--- config.mk ---
export PLATFORM = asap7
export DESIGN_NAME = fetch_ctrl
export DESIGN_NICKNAME = d
export VERILOG_FILES = /design/src/rtl/riscv_pkg.sv /design/src/rtl/pc_next.sv /design/src/rtl/fetch_ctrl.sv
export SDC_FILE = /design/constraint.sdc
export NUM_CORES = 1
export LEC_CHECK = 0
export ABC_AREA = 1
export BUFFER_PORTS_ARGS = -buffer_cell BUFx2_ASAP7_75t_R
export CAP_MARGIN = 20
export CORE_MARGIN = 1
export CORE_UTILIZATION = 50
export CORNER = TC
export CTS_BUF_LIST = BUFx8_ASAP7_75t_R
export DETAILED_ROUTE_END_ITERATION = 8
export GPL_TIMING_DRIVEN = 0
export PLACE_DENSITY = 0.88
export SLEW_MARGIN = 20
export SYNTH_ARGS = -nofsm -noshare
export SYNTH_HDL_FRONTEND = slang
export SYNTH_SLANG_ARGS = --single-unit
--- constraint.sdc ---
# times in ps, capacitances in fF
create_clock -name clk -period 280 [get_ports clk]
set_clock_uncertainty 10 [all_clocks]
set_input_delay 28 -clock clk [delete_from_list [all_inputs] [get_ports clk]]
set_output_delay 28 -clock clk [all_outputs]
set_load 2 [all_outputs]
--- src/rtl/riscv_pkg.sv ---
// Shared fetch-side definitions: datapath width, instruction size,
// fetch FSM state encoding and the sequential next-PC helper.
package riscv_pkg;

  localparam int XLEN        = 32;
  localparam int INSTR_BYTES = 4;

  typedef enum logic [1:0] {
    IDLE = 2'd0,
    REQ  = 2'd1,
    RESP = 2'd2,
    HOLD = 2'd3
  } fetch_state_t;

  // Sequential PC step; the addition wraps modulo 2^XLEN.
  function automatic logic [XLEN-1:0] pc_incr(input logic [XLEN-1:0] pc);
    return pc + XLEN'(INSTR_BYTES);
  endfunction

endpackage

--- src/rtl/pc_next.sv ---
// Next-PC mux: a redirect wins over the sequential +4 step; otherwise PC holds.
// Optional feature macro FETCH_MISALIGN_TRAP_EN: a redirect to a target that
// is not word aligned is replaced by TRAP_VECTOR and flagged on misalign.
module pc_next
  import riscv_pkg::*;
#(
  parameter logic [XLEN-1:0] TRAP_VECTOR = 32'h0000_0100
) (
  input  logic [XLEN-1:0] pc,
  input  logic            advance,
  input  logic            redirect_valid,
  input  logic [XLEN-1:0] redirect_target,
  output logic [XLEN-1:0] pc_nxt,
  output logic            misalign
);

`ifndef FETCH_MISALIGN_TRAP_EN
  // Trap address only matters when misalignment checking is built in.
  logic [XLEN-1:0] unused_trap;
  assign unused_trap = TRAP_VECTOR;
`endif

  // Select redirect target (or trap vector), sequential step, or hold.
  always_comb begin
    pc_nxt   = pc;
    misalign = 1'b0;
    if (redirect_valid) begin
`ifdef FETCH_MISALIGN_TRAP_EN
      if (redirect_target[1:0] != 2'b00) begin
        pc_nxt   = TRAP_VECTOR;
        misalign = 1'b1;
      end else begin
        pc_nxt = redirect_target;
      end
`else
      pc_nxt = redirect_target;
`endif
    end else if (advance) begin
      pc_nxt = pc_incr(pc);
    end
  end

endmodule

--- src/rtl/fetch_ctrl.sv ---
// Instruction fetch controller: owns the fetch PC and walks it through a
// single-outstanding-request instruction memory, one instruction per three
// cycles (REQ -> RESP -> HOLD). Redirects squash in-flight work via kill.
// Optional feature macro FETCH_MISALIGN_TRAP_EN enables misaligned-redirect
// trapping (see pc_next); without it misalign_err stays 0.
//
// Handshakes: a memory request transfers on a cycle where imem_req=1 and
// imem_gnt=1, and imem_req/imem_addr stay stable until then (a redirect may
// retarget it). A response transfers on any cycle with imem_rvalid=1 while a
// request is outstanding. A fetched instruction transfers to decode on a
// cycle with if_valid=1 and if_ready=1; if_valid/if_instr/if_pc stay stable
// until then unless a redirect squashes them.
module fetch_ctrl
  import riscv_pkg::*;
#(
  parameter logic [XLEN-1:0] RESET_VECTOR = 32'h0000_0000,
  parameter logic [XLEN-1:0] TRAP_VECTOR  = 32'h0000_0100
) (
  input  logic            clk,
  input  logic            rst_n,
  output logic            imem_req,
  output logic [XLEN-1:0] imem_addr,
  input  logic            imem_gnt,
  input  logic            imem_rvalid,
  input  logic [XLEN-1:0] imem_rdata,
  output logic            if_valid,
  output logic [XLEN-1:0] if_instr,
  output logic [XLEN-1:0] if_pc,
  input  logic            if_ready,
  input  logic            redirect_valid,
  input  logic [XLEN-1:0] redirect_target,
  output logic            misalign_err
);

  fetch_state_t    state;
  logic [XLEN-1:0] pc;
  logic            kill;
  logic [XLEN-1:0] pc_nxt;
  logic            trap;
  logic            advance;

  // PC steps only when a live (non-killed) response is captured.
  assign advance   = (state == RESP) && imem_rvalid && !kill;
  assign imem_addr = pc;

  pc_next #(
    .TRAP_VECTOR(TRAP_VECTOR)
  ) u_pc_next (
    .pc             (pc),
    .advance        (advance),
    .redirect_valid (redirect_valid),
    .redirect_target(redirect_target),
    .pc_nxt         (pc_nxt),
    .misalign       (trap)
  );

  // Fetch FSM with registered request, decode-side outputs and kill flag.
  always_ff @(posedge clk or negedge rst_n) begin
    if (!rst_n) begin
      state        <= IDLE;
      pc           <= RESET_VECTOR;
      kill         <= 1'b0;
      imem_req     <= 1'b0;
      if_valid     <= 1'b0;
      if_instr     <= '0;
      if_pc        <= '0;
      misalign_err <= 1'b0;
    end else begin
      pc           <= pc_nxt;
      misalign_err <= trap;
      case (state)
        IDLE: begin
          state    <= REQ;
          imem_req <= 1'b1;
        end
        REQ: begin
          if (imem_gnt) begin
            // A redirect racing the grant leaves a stale response to drop.
            state    <= RESP;
            imem_req <= 1'b0;
            kill     <= redirect_valid;
          end
        end
        RESP: begin
          if (redirect_valid) begin
            if (imem_rvalid) begin
              state    <= REQ;
              imem_req <= 1'b1;
              kill     <= 1'b0;
            end else begin
              kill <= 1'b1;
            end
          end else if (imem_rvalid) begin
            if (kill) begin
              kill     <= 1'b0;
              state    <= REQ;
              imem_req <= 1'b1;
            end else begin
              if_instr <= imem_rdata;
              if_pc    <= pc;
              if_valid <= 1'b1;
              state    <= HOLD;
            end
          end
        end
        HOLD: begin
          // A redirect squashes the held instruction even if decode takes it.
          if (redirect_valid || if_ready) begin
            if_valid <= 1'b0;
            state    <= REQ;
            imem_req <= 1'b1;
          end
        end
        default: begin
          state <= IDLE;
        end
      endcase
    end
  end

endmodule

; ---- Word level (Yosys, flattened, before mapping)
; Cells that the tools add are included.
[totals]
in_bits = 70
elab_cells = 59
out_inout_bits = 99
regBits = 101
[classes]
n_reduce_logical = 13
bitwise = 2
eq_ne = 10
add_sub_neg = 1
mux = 26
[ops]
columns = op, count
row1 = 32-bit two-way mux, 2
row2 = 32-bit by 3-bit adder with 32-bit output (second input constant), 1
row3 = 1-bit two-way mux, 14
row4 = 2-bit two-way mux, 6
row5 = 2-bit != test (second input constant), 5
row6 = 2-bit case mux with 4 select lines, 1
row7 = 4-bit AND reduction, 2
row8 = 3-bit != test (second input constant), 2
row9 = 3-bit AND reduction, 2
row10 = 2-bit nonzero test, 3
row11 = 5-bit AND reduction, 1
row12 = 2-bit equality test (second input constant), 2
row13 = 1-bit case mux with 2 select lines, 2
row14 = 1-bit case mux with 4 select lines, 1
row15 = 2-bit by 1-bit equality test with 1-bit output (second input constant), 1
row16 = 1-bit logical AND, 2
row17 = 2-bit zero test, 1
row18 = 1-bit inverter, 2
row19 = 1-bit zero test, 1
row20 = 1-bit logical OR, 1

; ---- Depth between registers and ports, before layout
; Gate-level depths: netlist of the first run.
[depth]
word_depth = 5
depth_mapped = 9
mapped_depth_nobuf = 8

; ---- Hierarchy
; From an unflattened synthesis of the first run, not the netlist that was laid out.
[hier_totals]
hier_cells = 708
hier_area_um2 = 91.504
[modules_own_cells]
columns = module, seq_area_each_um2, area_each_um2, cells_each, n_inst
row1 = fetch_ctrl, 38.666, 68.978, 495, 1
row2 = pc_next, 0.000, 22.526, 213, 1

; ---- Worst setup path after synthesis of the first run
; Ideal clock, no wire load.
[synth_timing]
kind = register -> register
from = reg pc[2], in the netlist imem_addr[2]
to = reg pc[17], in the netlist imem_addr[17]
arrival_ps = 235.8
t_required_ps = 245.7
setup_slack_ps = 10.0
path_buffers = 0
stages_incl_launch_ff = 9
setup_time_ps = 24.3
synth_period_minus_slack_ps = 270.0
path_cell_list = DFFASRHQNx1 NOR2x2 NAND2x2 NOR2x2 NAND2x2 NOR2x2 INVx1 AOI21x1 OAI21x1
[synth_via]
elab_chain_len = 3
[synth_lines]
columns = element, line_no
row1 = "start, declared", fetch_ctrl.sv:36  ; logic [XLEN-1:0] pc;
row2 = "start signal, assigned", fetch_ctrl.sv:69  ; pc <= pc_nxt;
row3 = 32-bit by 3-bit adder with 32-bit output, riscv_pkg.sv:17  ; return pc + XLEN'(INSTR_BYTES);
row4 = 32-bit two-way mux, pc_next.sv:38  ; end else if (advance) begin
row5 = 32-bit two-way mux, pc_next.sv:27  ; if (redirect_valid) begin
; No other way between the ends. The select of a mux whose other input is x is not followed.
; A chain may end at the register's enable or synchronous reset.

; ---- Final worst setup path of the first run
[layout_timing]
from = reg pc[3], in the netlist imem_addr[3]
to = reg pc[19], in the netlist imem_addr[19]
; The elaborated chain is that of the path after synthesis.

==> run metrics, run 1 <==
Die X 14.8 µm; Worst-path clk slew 19 ps; hpwl dp 1490 µm; Final Hold Vio Count 0; Hold Slack 0.241 ps; r2r startpoint imem_addr[3]$_DFFE_PN0P_; Filler cells 773; Sink Count 101; final setup vio count 0; num ports 169; nets@finish 1072; Setup crit start kind flop; area grow syn2layout 38.7%; Starting Density 51.7%; Num CTS Buffers 9; FF/Latch Area 38.3 µm²; power per cell area 17100 mW/mm²; Ys Warns 1; CORE AREA 158 µm²; clk buf depth 2; FMAX 3610 MHz; R2R Path End imem_addr[19]$_DFFE_PN0P_; Multi-input gate area 35.9 µm²; max-slew violation count 0; Final Wtd Congestion 0.610; post-synthesis sequential area ratio 47.0%; hold crit path type primary input to flop; Row Count 46; CP Capture Type flop; minimum clock period 277 ps; unrepaired setup endpoints after global routing yes; setup slack, reg-to-reg 3 ps; worst-path fanout max 5; final WL 2080 µm; full die area 218 µm²; Final Total Pwr 1.93 mW; GRT overflow 0; Syn Area/Cell 0.136 µm²; Post-Layout Inst Area 113 µm²; largest net degree at the start of global routing 47; Slew HR 60.8%; Die Ht 14.8 µm; vias in the first global route 6577; # DRC 0; leakage dissipation 76.8 nW; final setup margin 2.69 ps; MaxCap Viol Count 0; H-Tree Depth 3; CP Class flop to flop; via count 6871; DRT Pass-1 Iters 4; port buffer count 166; initial DRC count 159; CP Data Required Time 306 ps; crit share post-route 99.0%; root buffer cell BUFx8; GRT Total Usage 11.7%; fraction of layout cells with a size suffix above 1 36.9%; placed cell area 101 µm²; final core utilization 71.7%; Slew @ Worst Pin 125 ps; synthesized flop and latch total 101; ANT nets after route 0; Peak VDD IR 4860 µV; worst setup path start imem_addr[3]$_DFFE_PN0P_; CP Capture Point imem_addr[19]$_DFFE_PN0P_; first-pass GRT wire length 3240 µm; Post-Syn Instances 601; CP arrival 303 ps; vias per cell 6.25; synthesized area 81.4 µm²; TritonCTS clock tree done; clock insertion delay at the later pin of the skew report 56 ps; pre-CTS setup slack -15.4 ps; DR WL/cell 1.89 µm; Synth cell types 35; cells on worst reg2reg path 8; status completed; ant diodes 0
what timing repair did:
action | CTS | global route
endpoints found under the hold margin | 90 | 5
setup buffers | 9 | 4
resized for setup | 0 | 14
pin swaps | 3 | 2
endpoints found under the setup margin | 63 | 30
cloned | 1 | 0
hold buffers | 103 | 5
flip-flops by register name, indices dropped and copies added, names as in the netlist:
| name | cells |
|---|---|
| if_instr | 32 |
| if_pc | 32 |
| imem_addr | 32 |
| state | 2 |
| if_valid | 1 |
| imem_req | 1 |
| kill | 1 |
critical path, stage by stage (launching register included):
cell and delay (ps):
DFFASRHQNx1 72, NOR2x2 23, NAND2x2 27, NOR2x2 24
NAND2x2 24, INVx2 16, NAND2x1 16, XOR2x2 30
OAI21x1 14
final cells by class:
type	count	share of cell area [%]
well taps	92	2.37
plain buffers	27	2.31
inverters	114	4.45
repair buffers	289	19.4
clock inverters	7	0.452
multi-input cells	358	31.8
clock buffers	9	1.39
tie cells	102	3.95
flip-flops and latches	101	33.9
cells in the final DEF (no fill, tap or decap), types with 9 or more instances in the layout:
cell type      n
TIEHIx1      101
AOI22x1       14
AOI21x1       18
BUFx2        284
AND2x2         9
BUFx8          9
BUFx3         24
DFFASRHQNx1  101
OAI21x1       25
INVx1        113
AO21x1        77
NAND2x1       47
NOR2x1       101
AND3x1        13
logic make-up (layout without fill, tap and decap cells):
group,Yosys count,count (layout),share of synthesized area [%]
XOR/XNOR,7,7,1.40
AND/OR/NAND/NOR,198,199,22.7
other,2,102,0.107
buffers and inverters,141,446,8.95
AO/OA/AOI/OAI,152,152,19.9
flip-flops,101,101,47.0
where the power goes:
part           switching (mW)  leakage [nW]  internal [mW]  total, mW
clock                   0.149          2.69          0.119      0.268
combinational           0.455          56.3          0.430      0.885
sequential              0.131          17.8          0.649      0.780
total                   0.734          76.8           1.20       1.93
worst min-delay path by stage:
stage                     cells after the start  slack (ps)                         to           startpoint
after floorplan                               0          -3    if_instr[0]$_DFFE_PN0P_                rst_n
after global placement                        2          42   imem_addr[1]$_DFFE_PN0P_   redirect_target[1]
after global routing                          3        -0.3   if_instr[10]$_DFFE_PN0P_       imem_rdata[10]
after detailed placement                      1          36       imem_req$_DFFE_PN0P_                rst_n
after CTS                                     4        0.02  imem_addr[15]$_DFFE_PN0P_  redirect_target[15]
final                                         4         0.2   imem_addr[9]$_DFFE_PN0P_   redirect_target[9]
metal layers:
metal	global-route usage, %	wire length (µm)	part of all wire, %
M7	0	0	0
M6	0	0	0
M5	3.54	96	4.6
M4	3.82	321	15
M3	23.9	996	48
M2	26.2	667	32
synthesized netlist by cell type:
| library cell | count | area [µm²] |
|---|---|---|
| AND2x2 | 9 | 0.787 |
| AND2x4 | 2 | 0.292 |
| AND3x1 | 14 | 1.22 |
| AND4x1 | 4 | 0.408 |
| AO21x1 | 77 | 6.74 |
| AO221x1 | 3 | 0.437 |
| AO22x1 | 1 | 0.131 |
| AO31x2 | 1 | 0.233 |
| AO32x1 | 2 | 0.233 |
| AOI211x1 | 1 | 0.175 |
| AOI21x1 | 18 | 2.10 |
| AOI22x1 | 14 | 2.04 |
| BUFx2 | 16 | 1.17 |
| BUFx3 | 8 | 0.700 |
| BUFx4f | 1 | 0.117 |
| BUFx6f | 2 | 0.292 |
| DFFASRHQNx1 | 101 | 38.3 |
| INVx1 | 112 | 4.90 |
| INVx2 | 2 | 0.117 |
| NAND2x1 | 47 | 4.11 |
| NAND2x2 | 6 | 0.875 |
| NAND3x1 | 4 | 0.642 |
| NOR2x1 | 101 | 8.84 |
| NOR2x2 | 5 | 0.729 |
| OA211x2 | 2 | 0.233 |
| OA21x2 | 5 | 0.510 |
| OAI21x1 | 25 | 2.92 |
| OAI22x1 | 3 | 0.437 |
| OR2x2 | 1 | 0.0875 |
| OR3x1 | 3 | 0.262 |
| OR4x1 | 2 | 0.204 |
| TIEHIx1 | 1 | 0.0437 |
| TIELOx1 | 1 | 0.0437 |
| XOR2x1 | 1 | 0.175 |
| XOR2x2 | 6 | 0.962 |
metrics by stage:
step,TNS [ps],cells
after floorplan,0,701
after global placement,-83.4,959
after detailed placement,-153,961
after CTS,0,1090
after global routing,-14.5,1099
final,0,1099
(Power assumes the default switching activity.)
==> inputs of run 2 (changes only) <==
--- a/config.mk
+++ b/config.mk
@@ -15,6 +15,7 @@
 export DETAILED_ROUTE_END_ITERATION = 8
 export GPL_TIMING_DRIVEN = 0
 export PLACE_DENSITY = 0.88
+export RECOVER_POWER = 25
 export SLEW_MARGIN = 20
 export SYNTH_ARGS = -nofsm -noshare
 export SYNTH_HDL_FRONTEND = slang
==> run 2 against run 1 <==
Against the previous run: clock power barely moved; global-route usage unchanged; setup slack got worse by 0.13 ps; via count up 0.25%; fmax barely moved; critical path type unchanged; highest routed layer unchanged.
==> run metrics, run 2 (synthesized netlist as in run 1, its figures left out) <==
status completed; pre-CTS setup slack -15.4 ps (unchanged); FMAX 3600 MHz (about the same); DR WL/cell 1.89 µm (about the same); Num CTS Buffers 9 (unchanged); MaxCap Viol Count 0 (unchanged); minimum clock period 277 ps (+0.131 ps); # DRC 0 (unchanged); Starting Density 51.7% (unchanged); commonest non-fill, non-tap cell in the layout BUFx2; Post-Layout Inst Area 112 µm² (-0.54%); port buffer count 166 (unchanged); H-Tree Depth 3 (unchanged); root buffer cell BUFx8; Setup crit start kind flop; CP Data Required Time 306 ps (about the same); vias per cell 6.27 (+0.25%); CP Class flop to flop; nets@finish 1072 (unchanged); ant diodes 0 (unchanged); Sink Count 101 (unchanged); worst-path fanout max 5 (unchanged); initial DRC count 175 (+10%); Die X 14.8 µm (unchanged); hpwl dp 1490 µm (unchanged); setup slack, reg-to-reg 3 ps (about the same); max-slew violation count 0 (unchanged); CP arrival 303 ps (about the same); Row Count 46 (unchanged); Final Hold Vio Count 0 (unchanged); vias in the first global route 6577 (unchanged); Slew HR 32.4% (-28 points); leakage dissipation 75.7 nW (-1.4%); Final Total Pwr 1.93 mW (-0.16%); Filler cells 778 (+0.65%); FF/Latch Area 38.3 µm² (unchanged); CORE AREA 158 µm² (unchanged); unrepaired setup endpoints after global routing yes; full die area 218 µm² (unchanged); fraction of layout cells with a size suffix above 1 36.9% (unchanged); placed cell area 101 µm² (unchanged); Die Ht 14.8 µm (unchanged); GRT overflow 0 (unchanged); final setup margin 2.55 ps (-0.131 ps); Multi-input gate area 35.9 µm² (unchanged); Hold Slack 0.211 ps (-0.0298 ps); first-pass GRT wire length 3240 µm (unchanged); hold crit path type primary input to flop; num ports 169 (unchanged); power per cell area 17200 mW/mm² (+0.39%); clk buf depth 2 (unchanged); placed insts 961 (unchanged); Slew @ Worst Pin 216 ps (+91.1 ps); crit share post-route 99.1% (about the same); final WL 2080 µm (about the same); clock insertion delay at the later pin of the skew report 56 ps (about the same); largest net degree at the start of global routing 47 (unchanged); final core utilization 71.3% (-0.39 points); final std cells w/o fill 1099 (unchanged); most frequent cells in the layout 286 x BUFx2, 113 x INVx1, 101 x NOR2x1, 101 x DFFASRHQNx1, 101 x TIEHIx1; GRT Total Usage 11.7% (unchanged); area grow syn2layout 38.0%; Peak VDD IR 4860 µV (-0.13%); via count 6888 (+0.25%); ANT nets after route 0 (unchanged); TritonCTS clock tree done; Final Wtd Congestion 0.610 (unchanged); DRT Pass-1 Iters 4 (unchanged); Worst-path clk slew 19 ps (about the same); final setup vio count 0 (unchanged); setup tns final 0 ps (unchanged); CP Capture Type flop
## run 2: area by class of cell
| cell class | count | area share (%) |
|---|---|---|
| repair buffers | 289 | 18.9 |
| tie cells | 102 | 3.97 |
| inverters | 114 | 4.48 |
| multi-input cells | 358 | 32.0 |
| flip-flops and latches | 101 | 34.1 |
| clock inverters | 7 | 0.454 |
| well taps | 92 | 2.39 |
| plain buffers | 27 | 2.32 |
| clock buffers | 9 | 1.40 |
## run 2: path summary, 6_finish.rpt
kind | from | end | cells after the start
worst min-delay path | redirect_target[9] | imem_addr[9]$_DFFE_PN0P_ | 4
max in group asynchronous | rst_n | if_pc[16]$_DFFE_PN0P_ | 4
min in group asynchronous | rst_n | imem_req$_DFFE_PN0P_ | 4
worst max-delay path | imem_addr[3]$_DFFE_PN0P_ | imem_addr[19]$_DFFE_PN0P_ | 8
worst max register to register | imem_addr[3]$_DFFE_PN0P_ | imem_addr[19]$_DFFE_PN0P_ | 8
worst min register to register | if_valid$_DFFE_PN0P_ | if_valid$_DFFE_PN0P_ | 1
## run 2: report_power, final
group	switching [mW]	internal, mW	total [mW]	leakage, nW
Combinational	0.455	0.427	0.882	55.2
Sequential	0.131	0.649	0.780	17.8
Clock	0.148	0.119	0.268	2.69
Total	0.734	1.20	1.93	75.7
## run 2: metal layers
layer / global-route usage [%] / wire (µm) / part of all wire [%]
M2: 26.2 / 677 / 33
M3: 23.9 / 996 / 48
M4: 3.82 / 311 / 15
M5: 3.54 / 95 / 4.6
M6: 0 / 0 / 0
M7: 0 / 0 / 0
## run 2: timing repair
| item | 4_1_cts | 5_1_grt |
|---|---|---|
| hold buffers | 103 | 5 |
| setup endpoints to repair | 63 | 30 |
| setup buffers | 9 | 4 |
| pin swaps | 3 | 2 |
| resized for setup | 0 | 14 |
| cloned | 1 | 0 |
| hold endpoints to repair | 90 | 5 |
## run 2: worst max-delay path, stage by stage, from the launching register on
cell and delay (ps):
DFFASRHQNx1 72, NOR2x2 23, NAND2x2 27, NOR2x2 24, NAND2x2 24, INVx2 16, NAND2x1 16, XOR2x2 30
OAI21x1 14
